$ cat src/rtl/vga_timing_controller_if.sv
// Bus between the VGA timing controller and the pixel renderer.
// The controller (master) takes the pixel strobe and run request and drives
// the raster position, the draw window and the sync/status outputs.
interface vga_timing_controller_if;
    logic        pix_en;
    logic        run;
    logic [10:0] x;
    logic [10:0] y;
    logic        candraw;
    logic        hsync_n;
    logic        vsync_n;
    logic        frame_start;
    logic        busy;

    modport master (
        input  pix_en, run,
        output x, y, candraw, hsync_n, vsync_n, frame_start, busy
    );

    modport slave (
        output pix_en, run,
        input  x, y, candraw, hsync_n, vsync_n, frame_start, busy
    );
endinterface

$ cat src/rtl/vga_timing_controller.sv
// VGA raster timing: x/y scan counters, draw window, sync generation and
// frame-boundary start/stop sequencing. The raster advances only on pix_en
// cycles. Syncs are delayed by SYNC_DELAY clk to line up with a registered
// RGB path downstream.
module vga_timing_controller #(
    parameter int H_ACTIVE   = 640,
    parameter int H_FRONT    = 16,
    parameter int H_SYNC     = 96,
    parameter int H_BACK     = 48,
    parameter int V_ACTIVE   = 480,
    parameter int V_FRONT    = 10,
    parameter int V_SYNC     = 2,
    parameter int V_BACK     = 33,
    parameter int SYNC_DELAY = 1
) (
    input logic                     clk,
    input logic                     reset,
    vga_timing_controller_if.master bus
);
    localparam int H_TOTAL = H_ACTIVE + H_FRONT + H_SYNC + H_BACK;
    localparam int V_TOTAL = V_ACTIVE + V_FRONT + V_SYNC + V_BACK;

    localparam logic [10:0] H_LAST   = 11'(H_TOTAL - 1);
    localparam logic [10:0] V_LAST   = 11'(V_TOTAL - 1);
    localparam logic [10:0] H_VIS    = 11'(H_ACTIVE);
    localparam logic [10:0] V_VIS    = 11'(V_ACTIVE);
    localparam logic [10:0] HS_START = 11'(H_ACTIVE + H_FRONT);
    localparam logic [10:0] HS_END   = 11'(H_ACTIVE + H_FRONT + H_SYNC);
    localparam logic [10:0] VS_START = 11'(V_ACTIVE + V_FRONT);
    localparam logic [10:0] VS_END   = 11'(V_ACTIVE + V_FRONT + V_SYNC);

    // Output values at the origin, used when a frame starts from IDLE.
    localparam logic ORIGIN_DRAW = (H_ACTIVE > 0) && (V_ACTIVE > 0);
    localparam logic ORIGIN_HS   = (H_ACTIVE + H_FRONT) != 0;
    localparam logic ORIGIN_VS   = (V_ACTIVE + V_FRONT) != 0;

    typedef enum logic [1:0] {IDLE, RUN, STOPPING} state_t;

    state_t      state;
    logic [10:0] x;
    logic [10:0] y;
    logic        candraw;
    logic        hs_raw;
    logic        vs_raw;
    logic        frame_start;
    logic        busy;

    logic [10:0] x_next;
    logic [10:0] y_next;
    logic        frame_end;

    // Next raster position and end-of-frame detect.
    always_comb begin
        frame_end = (x == H_LAST) && (y == V_LAST);
        x_next    = (x == H_LAST) ? 11'd0 : x + 11'd1;
        y_next    = y;
        if (x == H_LAST) begin
            y_next = (y == V_LAST) ? 11'd0 : y + 11'd1;
        end
    end

    // Run/stop sequencing; counters, draw window, raw syncs and frame_start
    // are all updated together so they never disagree.
    always_ff @(posedge clk) begin
        if (reset) begin
            state       <= IDLE;
            x           <= 11'd0;
            y           <= 11'd0;
            candraw     <= 1'b0;
            hs_raw      <= 1'b1;
            vs_raw      <= 1'b1;
            frame_start <= 1'b0;
            busy        <= 1'b0;
        end else if (!bus.pix_en) begin
            // Frozen raster, but frame_start must stay a single-clk pulse.
            frame_start <= 1'b0;
        end else if (state == IDLE) begin
            frame_start <= 1'b0;
            if (bus.run) begin
                state       <= RUN;
                x           <= 11'd0;
                y           <= 11'd0;
                candraw     <= ORIGIN_DRAW;
                hs_raw      <= ORIGIN_HS;
                vs_raw      <= ORIGIN_VS;
                frame_start <= 1'b1;
                busy        <= 1'b1;
            end
        end else if (!bus.run && frame_end) begin
            // Wind-down reaches the frame wrap: park at the origin.
            state       <= IDLE;
            x           <= 11'd0;
            y           <= 11'd0;
            candraw     <= 1'b0;
            hs_raw      <= 1'b1;
            vs_raw      <= 1'b1;
            frame_start <= 1'b0;
            busy        <= 1'b0;
        end else begin
            state       <= bus.run ? RUN : STOPPING;
            x           <= x_next;
            y           <= y_next;
            candraw     <= (x_next < H_VIS) && (y_next < V_VIS);
            hs_raw      <= !((x_next >= HS_START) && (x_next < HS_END));
            vs_raw      <= !((y_next >= VS_START) && (y_next < VS_END));
            frame_start <= frame_end;
            busy        <= 1'b1;
        end
    end

    assign bus.x           = x;
    assign bus.y           = y;
    assign bus.candraw     = candraw;
    assign bus.frame_start = frame_start;
    assign bus.busy        = busy;

    generate
        if (SYNC_DELAY == 0) begin : g_no_delay
            assign bus.hsync_n = hs_raw;
            assign bus.vsync_n = vs_raw;
        end else begin : g_delay
            logic [SYNC_DELAY-1:0] hs_dly;
            logic [SYNC_DELAY-1:0] vs_dly;

            // Sync delay line: shifts every clk regardless of pix_en.
            always_ff @(posedge clk) begin
                if (reset) begin
                    hs_dly <= '1;
                    vs_dly <= '1;
                end else begin
                    hs_dly <= SYNC_DELAY'({hs_dly, hs_raw});
                    vs_dly <= SYNC_DELAY'({vs_dly, vs_raw});
                end
            end

            assign bus.hsync_n = hs_dly[SYNC_DELAY-1];
            assign bus.vsync_n = vs_dly[SYNC_DELAY-1];
        end
    endgenerate
endmodule

$ cat src/flat_wrapper.sv
// flat-port wrapper written by rule: the top's interface ports become plain ports
module vga_timing_controller_flat 
#(
    parameter int H_ACTIVE   = 640,
    parameter int H_FRONT    = 16,
    parameter int H_SYNC     = 96,
    parameter int H_BACK     = 48,
    parameter int V_ACTIVE   = 480,
    parameter int V_FRONT    = 10,
    parameter int V_SYNC     = 2,
    parameter int V_BACK     = 33,
    parameter int SYNC_DELAY = 1
)
  (clk, reset, bus_pix_en, bus_run, bus_x, bus_y, bus_candraw, bus_hsync_n, bus_vsync_n, bus_frame_start, bus_busy);
  vga_timing_controller_if bus_i ();
  input logic clk;
  input logic reset;
  input wire logic [$bits(bus_i.pix_en)-1:0] bus_pix_en;
  input wire logic [$bits(bus_i.run)-1:0] bus_run;
  output wire logic [$bits(bus_i.x)-1:0] bus_x;
  output wire logic [$bits(bus_i.y)-1:0] bus_y;
  output wire logic [$bits(bus_i.candraw)-1:0] bus_candraw;
  output wire logic [$bits(bus_i.hsync_n)-1:0] bus_hsync_n;
  output wire logic [$bits(bus_i.vsync_n)-1:0] bus_vsync_n;
  output wire logic [$bits(bus_i.frame_start)-1:0] bus_frame_start;
  output wire logic [$bits(bus_i.busy)-1:0] bus_busy;
  assign bus_i.pix_en = bus_pix_en;
  assign bus_i.run = bus_run;
  assign bus_x = bus_i.x;
  assign bus_y = bus_i.y;
  assign bus_candraw = bus_i.candraw;
  assign bus_hsync_n = bus_i.hsync_n;
  assign bus_vsync_n = bus_i.vsync_n;
  assign bus_frame_start = bus_i.frame_start;
  assign bus_busy = bus_i.busy;
  vga_timing_controller #(.H_ACTIVE(H_ACTIVE), .H_FRONT(H_FRONT), .H_SYNC(H_SYNC), .H_BACK(H_BACK), .V_ACTIVE(V_ACTIVE), .V_FRONT(V_FRONT), .V_SYNC(V_SYNC), .V_BACK(V_BACK), .SYNC_DELAY(SYNC_DELAY)) u_core (.clk(clk), .reset(reset), .bus(bus_i));
endmodule
$ cat config.mk
export PLATFORM = ihp-sg13g2
export DESIGN_NAME = vga_timing_controller_flat
export DESIGN_NICKNAME = d
export VERILOG_FILES = /design/src/rtl/vga_timing_controller_if.sv /design/src/rtl/vga_timing_controller.sv /design/src/flat_wrapper.sv
export SDC_FILE = /design/constraint.sdc
export NUM_CORES = 1
export LEC_CHECK = 0
export BUFFER_PORTS_ARGS = -buffer_cell sg13g2_buf_2
export CORE_ASPECT_RATIO = 0.8
export CORE_MARGIN = 30
export CORE_UTILIZATION = 50
export DETAILED_ROUTE_END_ITERATION = 12
export HOLD_SLACK_MARGIN = 0.02
export PLACE_DENSITY = 0.69
export SLEW_MARGIN = 20
export SYNTH_ARGS = -nofsm -noshare
export SYNTH_HDL_FRONTEND = slang
export SYNTH_SLANG_ARGS = --single-unit
$ cat constraint.sdc
create_clock -name clk -period 2.8 [get_ports clk]
set_input_delay 0.56 -clock clk [delete_from_list [all_inputs] [get_ports clk]]
set_output_delay 0.56 -clock clk [all_outputs]
set_load 0.05 [all_outputs]
==> metrics list, run 1 <==
- Die X: 152.3 um
- Final setup violation count: 0
- In the final design database the tool counted 311 nets.
* Worst-Skew Late Latency: 0.22 ns
- On the final layout, the worst clock skew is 0.004972 ns.
* Final hold vios: 0
- The smallest clock period supported by the final layout is computed as 1.765 ns.
- Counting along the longest clock path gives a buffer depth of 2.
- Worst hold slack: 0.3046 ns
* Number of antenna diodes: 0
- In this run the critical register-to-register path is captured at u_core.bus.candraw$_SDFFE_PP0P_.
- Path category of the worst min-delay check: register to register
* Total Die Area: 20380 um^2
- Setup total negative slack on the finished layout was measured at 0 ns.
- The share of synthesized area in the top cell type comes to 0.4460.
- The floorplan step defined a core boundary enclosing 6584 um^2.
- In this run, the number of DRC markers left after iteration 0 of detailed routing was 85.
* Vias per Instance: 5.928
- In this run the post-CTS setup repair buffer count came out at 0.
* Number of buffers added by the clock tree synthesis step: 9
- Pins over their fanout limit: 0
- Wire length per cell after detailed routing: 23.53 um
- Detailed placement HPWL: 5.660 mm
- The number of placed instances, taps included, is 296.
- Once placement finished, the instance area stood at 3937 um^2.
- Number of placed I/O pins: 31
* Number of port buffers: 30
* Tap cells: 0
- For this configuration, the core starts out at a cell density of 0.5172.
- In this run the tightest slew margin relative to its limit is 0.8099.
- Power after layout: 0.8800 mW
* Fin area: 4073 um^2
- Summed over all instances, the cell type with the most area after synthesis is sg13g2_dfrbpq_1.
- The number of global-route vias before repair was 1796.
- Timing analysis after detailed placement gives a worst setup slack of 1.101 ns.
- In this run, post-CTS repair resized a total of 0 instances.
- Count of maximum capacitance violations: 0
* Iteration count of the initial detailed-routing pass: 4
- For this design the static power due to leakage is 165.5 nW.
- Dominant cells by area after synthesis: sg13g2_dfrbpq_1, sg13g2_nor2_1, sg13g2_a21oi_1, sg13g2_o21ai_1, sg13g2_nor3_1
- Dividing the final minimum period by the clock period gives 0.6303.
- In this design, the critical path's most frequently occurring cell is sg13g2_nor2b_1.
- The congestion estimate from routability-driven global placement came to 0.4903.
- Worst-path cell with the longest stage delay: sg13g2_nand4_1
* Syn-to-layout area delta: 19.61%
- By count the netlist is led by sg13g2_dfrbpq_1, sg13g2_nor2_1, sg13g2_a21oi_1.
- The number of pins exceeding their max-slew limit in the final report was 0.
* Clock transition at the register clock pins on the worst setup and hold paths after CTS: 0.04 ns
- Initial antenna violation count: 0
* Wire length of the first global-routing pass: 11.37 mm
- STA classifies the critical path startpoint as a register.
- For the worst setup path, the data required time is 2.91 ns.
- Origin of the worst setup path: u_core.bus.x[9]$_SDFFE_PP0P_
* Antenna viol nets, final: 0
- The worst register-to-register path has a depth of 6.
* Cell with the most instances after synthesis: sg13g2_dfrbpq_1
* Number of instances in the synthesized netlist: 229
- Entering global routing, the biggest net connects 9 pins.
- In the routed design, unresolved DRC markers number 0.
- Status: completed
* Top flop regs: u_core.bus.x: 11 flops, u_core.bus.y: 11 flops, u_core.state: 2 flops
- Netlist area before placement: 3406 um^2
- In this run the worst path has a maximum fanout of 8.
- The clock drives 31 sinks.
- For this run, the register share of the synthesized area comes to 0.4460.
- Sum of overflow across all layers after global routing: 0
- Number of warnings reported in the yosys synthesis log: 1
- After detailed routing, the total wire length is 7.199 mm.
- Root buf cell: sg13g2_buf_4
- Counting flops and latches in the post-synthesis netlist gives 31.
- Traced cell by cell, the critical path runs through nor2b_1, nand4_1, nor4_2, nor2b_1, nor4_1, a21o_1.
- In this run the number of H-tree levels came out at 3.
* Top flip-flop cell by instance count after synthesis: sg13g2_dfrbpq_1
- Post-synthesis area per instance: 14.87 um^2
- In this run the power density over the cells is 216.0 nW/um^2.
* Critical path capture point type: register
* Vertical extent of the die: 133.8 um
- Final core occ: 0.6186
- The number of different library cells used by synthesis comes to 32.
- TritonCTS built the clock tree.
* Global routing usage summed across all routing layers: 0.04963
- For the pin with the worst max-slew slack, the measured transition is 0.4767 ns.
* R2R Setup Slk: 1.04 ns
* Peak ir drop on the vdd network: 1569 uV
- Derived from the worst setup path, the maximum achievable clock frequency is 566.6 MHz.
- Data on the critical path arrives at its endpoint at 1.88 ns.
- CP Capture Point: u_core.bus.candraw$_SDFFE_PP0P_
* Unrepaired setup endpoints after global routing: no
- Once layout is complete, the cells apart from fillers number 306.
* Fraction of layout instances using a drive strength above 1: 0.1438
- Source of the worst register-to-register timing path: u_core.bus.x[9]$_SDFFE_PP0P_
- The worst path meets setup with 1.035 ns of slack.
- Via count: 1814
- Cts hold-fix bufs: 0
- The setup path with the least slack is of type register to register.
- The floorplan has 19 rows.
* Slowest Stage Delay on Critical Path: 0.44 ns
## routing by layer
layer / routed length, um / up-vias / track usage
Metal4: 93 / 0 / 0
Metal1: - / 966 / -
Metal5: 0 / - / 0
Metal2: 3705 / 820 / 0.1210
Metal3: 3400 / 28 / 0.08223
## worst min-delay path by stage
stage,cells after the start,start,to
after global placement,2,u_core.vs_raw$_SDFFE_PP1P_,u_core.bus.vsync_n$_SDFF_PP1_
after detailed placement,2,u_core.vs_raw$_SDFFE_PP1P_,u_core.bus.vsync_n$_SDFF_PP1_
after CTS,1,u_core.hs_raw$_SDFFE_PP1P_,u_core.bus.hsync_n$_SDFF_PP1_
final,2,u_core.vs_raw$_SDFFE_PP1P_,u_core.bus.vsync_n$_SDFF_PP1_
after floorplan,2,u_core.vs_raw$_SDFFE_PP1P_,u_core.bus.vsync_n$_SDFF_PP1_
after global routing,1,u_core.hs_raw$_SDFFE_PP1P_,u_core.bus.hsync_n$_SDFF_PP1_
## power by group
| group | internal (mW) | total, mW | switching (mW) |
|---|---|---|---|
| clock | 0.118 | 0.224 | 0.106 |
| combinational | 0.0154 | 0.0541 | 0.0387 |
| sequential | 0.599 | 0.602 | 0.00294 |
## logic make-up (layout without fill, tap and decap cells)
kind of cell	after synthesis	after routing	synth area share
AND/OR/NAND/NOR	115	115	0.3144
AO/OA/AOI/OAI	56	56	0.1646
flip-flops	31	31	0.4460
buffers and inverters	19	66	0.03890
multiplexers	4	4	0.02131
XOR/XNOR	3	3	0.01279
other	1	31	0.002131
## layout make-up
class                           instances  area [um^2]
Fill cell                             394         2511
Multi-Input combinational cell        178         1747
Sequential cell                        31         1519
Timing Repair Buffer                   48        402.8
Tie cell                               31        225.0
Clock buffer                            9        130.6
Inverter                                8        43.55
Clock inverter                          1        5.443
## layout by cell type (no fill, tap or decap), types with 5 or more instances in the layout
| cell | instances |
|---|---|
| sg13g2_inv_1 | 9 |
| sg13g2_a21oi_1 | 22 |
| sg13g2_nand2b_1 | 6 |
| sg13g2_dfrbpq_1 | 31 |
| sg13g2_nor4_1 | 5 |
| sg13g2_a22oi_1 | 8 |
| sg13g2_buf_4 | 9 |
| sg13g2_buf_2 | 30 |
| sg13g2_o21ai_1 | 18 |
| sg13g2_buf_1 | 18 |
| sg13g2_nor2_1 | 30 |
| sg13g2_nand2_1 | 13 |
| sg13g2_nand3_1 | 8 |
| sg13g2_nor3_1 | 12 |
| sg13g2_nand4_1 | 6 |
| sg13g2_nor2b_1 | 11 |
| sg13g2_tiehi | 31 |
## worst max-delay path, delay by kind of cell (launching register included)
kind | cells | cell delay, ns
AND/OR/NAND/NOR | 5 | 1.31
flip-flops | 1 | 0.23
AO/OA/AOI/OAI | 1 | 0.11
(Power assumes the default switching activity.)
==> run 2, diff against run 1 <==
--- a/config.mk
+++ b/config.mk
@@ -11,7 +11,7 @@
 export CORE_UTILIZATION = 50
 export DETAILED_ROUTE_END_ITERATION = 12
 export HOLD_SLACK_MARGIN = 0.02
-export PLACE_DENSITY = 0.69
+export PLACE_DENSITY = 0.72
 export SLEW_MARGIN = 20
 export SYNTH_ARGS = -nofsm -noshare
 export SYNTH_HDL_FRONTEND = slang
==> constraint.sdc (replaced) <==
create_clock -name clk -period 1.6 [get_ports clk]
set_input_delay 0.32 -clock clk [delete_from_list [all_inputs] [get_ports clk]]
set_output_delay 0.32 -clock clk [all_outputs]
set_load 0.05 [all_outputs]
==> run 2 against run 1 <==
  * First-iteration DRC count is 67% higher
  * Via count is 1.6% higher
  * Cell area rose by 2.6%
  * Non-clock buffer count grew 6
  * Combinational power grew 75%
  * Sequential cell count did not move
  * Clock power rose by 97%
  * Setup slack lost 0.91 ns
  * Clock skew hardly changed
  * Critical path depth increased by 1
==> metrics list, run 2 (synthesized netlist as in run 1, its figures left out) <==
- The final net count is 317 (+1.9%).
- Antenna viol nets, final: 0 (unchanged)
* Time the worst path needs with I/O delays and setup: 1.480 ns (-0.2852 ns)
* Row count: 19 (unchanged)
- The register-to-register path setup slack came to 0.12 ns (-0.91 ns).
- Top library cells by usage in the layout, fill and taps aside: sg13g2_buf_2, sg13g2_tiehi, sg13g2_nor2_1, sg13g2_buf_1, sg13g2_dfrbpq_1
- The antenna cell count was 0 (unchanged).
- The estimated wirelength of the detail-placed design is 5.609 mm (-0.90%).
- The pin count of the biggest net entering global routing is 9 (unchanged).
- Remaining DRCs: 0 (unchanged)
* Cells on Worst Hold Path: 2 (unchanged)
* Maximum buffer depth of the clock tree: 2 (unchanged)
- The via count came to 1843 (+1.6%).
- Peak ir drop on the vdd network: 4800 uV (+210%)
- Wire length per cell after detailed routing: 22.22 um (-5.5%)
- Max Fanout on Critical Path: 8 (unchanged)
* Worst-path cell with the longest stage delay: sg13g2_dfrbpq_1
* Number of buffers added by the clock tree synthesis step: 9 (unchanged)
- The number of cells in the finished layout apart from fillers is 318 (+3.9%).
- Path category of the worst min-delay check: input port to register
- Worst Reg-to-Reg Cells: 7 (+1)
- The number of maximum-capacitance constraint violations is 0 (unchanged).
- Number of sinks driven by the clock tree: 31 (unchanged)
- The data arrival at the endpoint of the critical path was 1.58 ns (-0.30 ns).
- The global-route usage over all layers is 0.04959 (about the same).
- Share of the clock period used by the worst path: 0.9248 (+0.2945)
- The number of global-route vias before repair came to 1858 (+3.5%).
* Headroom to the max-slew limit: 0.8476 (+0.03773)
* Origin of the worst setup path: u_core.bus.x[9]$_SDFFE_PP0P_
- The maximum operating frequency is 675.8 MHz (+19%).
- Largest clock skew in the final design: 0.005238 ns (+0.0002660 ns)
- CTS resizes: 0 (unchanged)
* Final hold vios: 0 (unchanged)
- Worst-Skew Late Latency: 0.22 ns (about the same)
* Status: completed
- Iteration count of the initial detailed-routing pass: 4 (unchanged)
* Worst setup path category: register to register
- Sum of overflow across all layers after global routing: 0 (unchanged)
- Die X: 152.3 um (unchanged)
- Fraction of layout instances using a drive strength above 1: 0.1604 (+0.01659)
- The number of max-fanout violations in the final report is 0 (unchanged).
* Vertical extent of the die: 133.8 um (unchanged)
- Total Die Area: 20380 um^2 (unchanged)
- The delay of the slowest critical-path stage came to 0.23 ns (-0.21 ns).
- TritonCTS built the clock tree.
* Top flop regs: u_core.bus.x: 11 flops, u_core.bus.y: 11 flops, u_core.state: 2 flops
- The starting density of the core came to 0.5172 (unchanged).
- Number of placed I/O pins: 31 (unchanged)
- The transition time of the tightest slew-check pin was 0.3820 ns (-0.09461 ns).
- Cell leakage power: 165.5 nW (about the same)
* Critical path, cell by cell: nor2b_1, nand4_1, buf_1, nor4_1, a221oi_1, nor3_1, a22oi_1
* Wire length reported by the detailed router: 7.067 mm (-1.8%)
* GP Congestion: 0.4834 (-1.4%)
- The power density relative to cell area came to 380.4 nW/um^2 (+76%).
- The sum of negative setup slack is 0 ns (unchanged).
* Core area: 6584 um^2 (unchanged)
- The number of tap cells added at floorplan came to 0 (unchanged).
- The maximum level of the CTS H-tree came to 3 (unchanged).
* Root buf cell: sg13g2_buf_4
- The required time reported for the critical path endpoint came to 1.70 ns (-1.21 ns).
- Total cell area at the placement stage: 3984 um^2 (+1.2%)
* Placed cell count: 301 (+1.7%)
- Commonest non-fill, non-tap cell in the layout: sg13g2_buf_2
* Critical path capture point type: register
- The number of pins exceeding their max-slew limit in the final report is 0 (unchanged).
- Wire length of the first global-routing pass: 11.43 mm (+0.57%)
- Drt first-iter violations: 142 (+67%)
- CP Capture Point: u_core.vs_raw$_SDFFE_PP1P_
* Critical Path Source Type: register
- The area growth from synthesis to layout is 22.70%.
- Source of the worst register-to-register timing path: u_core.bus.x[9]$_SDFFE_PP0P_
* Fin area: 4179 um^2 (+2.6%)
* Vias per Instance: 5.796 (-2.2%)
- Unrepaired setup endpoints after global routing: no
- The initial antenna violation count came to 0 (unchanged).
- The core utilization of the finished layout came to 0.6346 (+0.01598).
- The setup-violating endpoint count in the final report was 0 (unchanged).
- Number of port buffers: 30 (unchanged)
- Capture instance of the worst register-to-register path: u_core.vs_raw$_SDFFE_PP1P_
* Power after layout: 1.589 mW (+81%)
- The CTS clock-pin slew for the worst setup and hold paths came to 0.04 ns (about the same).
[run 2: cell type report]
class	count	area [um^2]
multi-input cells	178	1747
repair buffers	54	457.2
fillers	352	2406
clock buffers	15	174.2
flip-flops and latches	31	1526
inverters	8	43.55
clock inverters	1	5.443
tie cells	31	225.0
[run 2: what timing repair did]
item                                    CTS  global route
hold buffers                              0             0
endpoints found under the setup margin    0             5
setup buffers                             0             1
[run 2: how the worst min path moves through the flow]
stage / to / slack (ns) / start
after floorplan: u_core.bus.vsync_n$_SDFF_PP1_ / 0.28 / u_core.vs_raw$_SDFFE_PP1P_
after global placement: u_core.bus.vsync_n$_SDFF_PP1_ / 0.29 / u_core.vs_raw$_SDFFE_PP1P_
after detailed placement: u_core.bus.vsync_n$_SDFF_PP1_ / 0.29 / u_core.vs_raw$_SDFFE_PP1P_
after CTS: u_core.bus.y[4]$_SDFFE_PP0P_ / 0.27 / reset
after global routing: u_core.bus.y[4]$_SDFFE_PP0P_ / 0.27 / reset
final: u_core.bus.y[4]$_SDFFE_PP0P_ / 0.28 / reset
[run 2: worst max-delay path, delay by kind of cell (launching register included)]
| kind | cells | cell delay [ns] |
|---|---|---|
| simple gates | 4 | 0.71 |
| compound gates | 2 | 0.24 |
| flops | 1 | 0.23 |
| buf+inv | 1 | 0.17 |
[run 2: power by group]
group / internal (mW) / switching, mW
logic: 0.0268 / 0.0677
registers: 1.05 / 0.00497
clock network: 0.249 / 0.193
total: 1.32 / 0.265
[run 2: routing by layer]
layer   part of all wire  global-route usage  wire length [um]
Metal2              0.50              0.1174              3548
Metal3              0.46             0.08477              3283
Metal4             0.028                   0               200
Metal5            0.0050                   0                35
[run 2: through the flow]
stage / hold slack [ns] / setup WS [ns]
2_1_floorplan: 0.2768 / 0.08694
3_3_place_gp: 0.2875 / 0.1574
3_5_place_dp: 0.2905 / 0.08556
4_1_cts: 0.2730 / 0.09069
5_1_grt: 0.2654 / 0.01494
6_report: 0.2826 / 0.1203
==> run 3, diff against run 2 <==
--- a/config.mk
+++ b/config.mk
@@ -5,7 +5,7 @@
 export SDC_FILE = /design/constraint.sdc
 export NUM_CORES = 1
 export LEC_CHECK = 0
-export BUFFER_PORTS_ARGS = -buffer_cell sg13g2_buf_2
+export BUFFER_PORTS_ARGS = -buffer_cell sg13g2_buf_4
 export CORE_ASPECT_RATIO = 0.8
 export CORE_MARGIN = 30
 export CORE_UTILIZATION = 50
==> run 3 against run 2 <==
  * Fmax rose by 0.27%
  * Total power up 0.78%
  * Cell area up 3.9%
  * Highest routed layer is now Metal4
==> metrics list, run 3 (synthesized netlist as in run 1, its figures left out) <==
- The post-detailed-routing wire length came to 7.224 mm (+2.2%).
- The worst clock skew on the final layout came to 0.008788 ns (+0.003550 ns).
- The final worst slack was 0.1244 ns (+0.004050 ns).
- Comb pwr share: 0.062 (+0.003)
* Power after layout: 1.602 mW (+0.78%)
* Capture instance of the worst register-to-register path: u_core.bus.y[3]$_SDFFE_PP0P_
* Share of the clock period used by the worst path: 0.9223 (-0.002531)
- Critical Path Source Type: register
* Nets@finish: 315 (-0.63%)
- The antenna cell count came to 0 (unchanged).
- Commonest non-fill, non-tap cell in the layout: sg13g2_buf_4
* Part of the total power dissipated in sequential elements: 0.658 (-0.005)
- The transition time of the tightest slew-check pin is 0.3220 ns (-0.06004 ns).
* Count of maximum capacitance violations: 0 (unchanged)
- Sum of overflow across all layers after global routing: 0 (unchanged)
- Unrepaired setup endpoints after global routing: no
- Largest net degree at the start of global routing: 9 (unchanged)
- Row count: 19 (unchanged)
* Cell leakage power: 155.2 nW (-6.2%)
- The wire length of the first global-routing pass is 11.08 mm (-3.1%).
* CP Capture Point: u_core.bus.y[3]$_SDFFE_PP0P_
- Fillcell total: 372 (+5.7%)
- Net Sw Power: 0.2727 mW (+2.8%)
- Final hold vios: 0 (unchanged)
- The power density relative to cell area was 369.1 nW/um^2 (-3.0%).
- Max Fanout on Critical Path: 8 (unchanged)
- The number of antenna-violating nets in the routed design came to 0 (unchanged).
* Max-slew violation count: 0 (unchanged)
* Cts hold-fix bufs: 0 (unchanged)
* WP data arrival: 1.58 ns (about the same)
- Critical path capture point type: register
- Internal power: 1.329 mW (+0.38%)
- The via count was 1827 (-0.87%).
- The area growth from synthesis to layout is 27.44%.
* Number of port buffers: 30 (unchanged)
* Part of the power in the clock network: 0.280 (+0.002)
- Number of sinks driven by the clock tree: 31 (unchanged)
- The maximum level of the CTS H-tree came to 3 (unchanged).
- The required time reported for the critical path endpoint was 1.70 ns (about the same).
- The number of max-fanout violations in the final report is 0 (unchanged).
- The I/O pin count is 31 (unchanged).
- The post-route worst hold slack is 0.2500 ns (-0.03256 ns).
- In the final layout, the registers with the most flip-flops are u_core.bus.x: 11 flops, u_core.bus.y: 11 flops, u_core.state: 2 flops.
* Via count of the first global-routing pass: 1795 (-3.4%)
- Fraction of layout instances using a drive strength above 1: 0.1677 (+0.007344)
* Core area: 6584 um^2 (unchanged)
- Net switching share of the total power: 0.1702 (+0.003335)
- The mean number of vias per cell is 5.782 (-0.24%).
- The total die area came to 20380 um^2 (unchanged).
* Total negative slack for setup checks: 0 ns (unchanged)
- Global routing usage summed across all routing layers: 0.04857 (-0.001016)
* Remaining DRCs: 0 (unchanged)
- The maximum vdd ir drop was 3311 uV (-31%).
* Root buf cell: sg13g2_buf_4
* Fin area: 4340 um^2 (+3.9%)
- Maximum buffer depth of the clock tree: 2 (unchanged)
- The CTS clock-pin slew for the worst setup and hold paths came to 0.04 ns (about the same).
* Wire length per cell after detailed routing: 22.86 um (+2.9%)
- In this run the worst setup path begins at u_core.bus.x[9]$_SDFFE_PP0P_.
- The critical path is of the register to register type.
* Initial antenna violation count: 0 (unchanged)
- The estimated wirelength of the detail-placed design is 5.688 mm (+1.4%).
- Number of buffers added by the clock tree synthesis step: 9 (unchanged)
- The path class of the tightest hold or removal check is input port to register.
- The starting density of the core came to 0.5172 (unchanged).
- Status: completed
- Headroom to the max-slew limit: 0.8716 (+0.02394)
- Die X: 152.3 um (unchanged)
* Vertical extent of the die: 133.8 um (unchanged)
* Final setup violation count: 0 (unchanged)
* Worst-Skew Late Latency: 0.22 ns (about the same)
- Worst Setup Slack post-DPL: 0.08971 ns (+0.004147 ns)
- The number of tap cells added at floorplan is 0 (unchanged).
* CTS tree: done
- Source of the worst register-to-register timing path: u_core.bus.x[9]$_SDFFE_PP0P_
- Drt first-iter violations: 81 (-43%)
- Highest clock rate: 677.7 MHz (+0.27%)
- Top library cells by usage in the layout, fill and taps aside: sg13g2_buf_4, sg13g2_tiehi, sg13g2_nor2_1, sg13g2_dfrbpq_1, sg13g2_buf_1
- The last weighted congestion value of the routability-driven placer came to 0.4834 (unchanged).
* Total cell area at the placement stage: 4135 um^2 (+3.8%)
* R2R Setup Slk: 0.12 ns (about the same)
* Iteration count of the initial detailed-routing pass: 4 (unchanged)
- The depth of the most critical reg-to-reg path was 8 (+1).
- Time the worst path needs with I/O delays and setup: 1.476 ns (-0.004050 ns)
-- run 3: critical path: stages (launching register included) --
cell and delay (ns):
sg13g2_dfrbpq_1 0.23, sg13g2_nor2b_1 0.18, sg13g2_nand4_1 0.13, sg13g2_buf_1 0.18
sg13g2_nor4_2 0.23, sg13g2_buf_1 0.14, sg13g2_nor2_1 0.07, sg13g2_a221oi_1 0.14
sg13g2_nor2_1 0.05
-- run 3: final cells by class --
type	count	area (um^2)	share of cell area
repair buffers	52	607.8	0.1401
flip-flops and latches	31	1526	0.3516
clock buffers	15	174.2	0.04013
tie cells	31	225.0	0.05184
multi-input cells	178	1758	0.4051
inverters	8	43.55	0.01003
clock inverters	1	5.443	0.001254
-- run 3: how the worst min path moves through the flow --
stage	start	to	slack [ns]	cells after the start
after floorplan	u_core.vs_raw$_SDFFE_PP1P_	u_core.bus.vsync_n$_SDFF_PP1_	0.28	2
after global placement	u_core.vs_raw$_SDFFE_PP1P_	u_core.bus.vsync_n$_SDFF_PP1_	0.29	2
after detailed placement	u_core.vs_raw$_SDFFE_PP1P_	u_core.bus.vsync_n$_SDFF_PP1_	0.30	2
after CTS	reset	u_core.bus.y[8]$_SDFFE_PP0P_	0.24	2
after global routing	reset	u_core.bus.y[8]$_SDFFE_PP0P_	0.22	2
final	reset	u_core.bus.y[8]$_SDFFE_PP0P_	0.25	2
-- run 3: power by group through the flow --
stage	logic, mW	clock network (mW)	registers, mW
2_1_floorplan	0.0532	0	1.08
3_3_place_gp	0.0979	0	1.06
3_5_place_dp	0.0983	0	1.07
4_1_cts	0.0988	0.464	1.05
5_1_grt	0.110	0.494	1.05
6_report	0.0994	0.449	1.05
-- run 3: layer usage --
metal	track usage	wire length, um	vias up
Metal4	0	185	0
Metal2	0.1170	3704	814
Metal1	-	-	980
Metal5	0	0	-
Metal3	0.08156	3334	33
-- run 3: through the flow --
step	cells	util
floorplan	259	-
global placement	299	0.6280
detailed placement	299	0.6280
CTS	315	0.6553
global route	316	0.6591
finish	316	0.6591
-- run 3: what timing repair did --
action | CTS | global route
endpoints found under the setup margin | 0 | 4
setup buffers | 0 | 1
gates resized for setup | 0 | 1
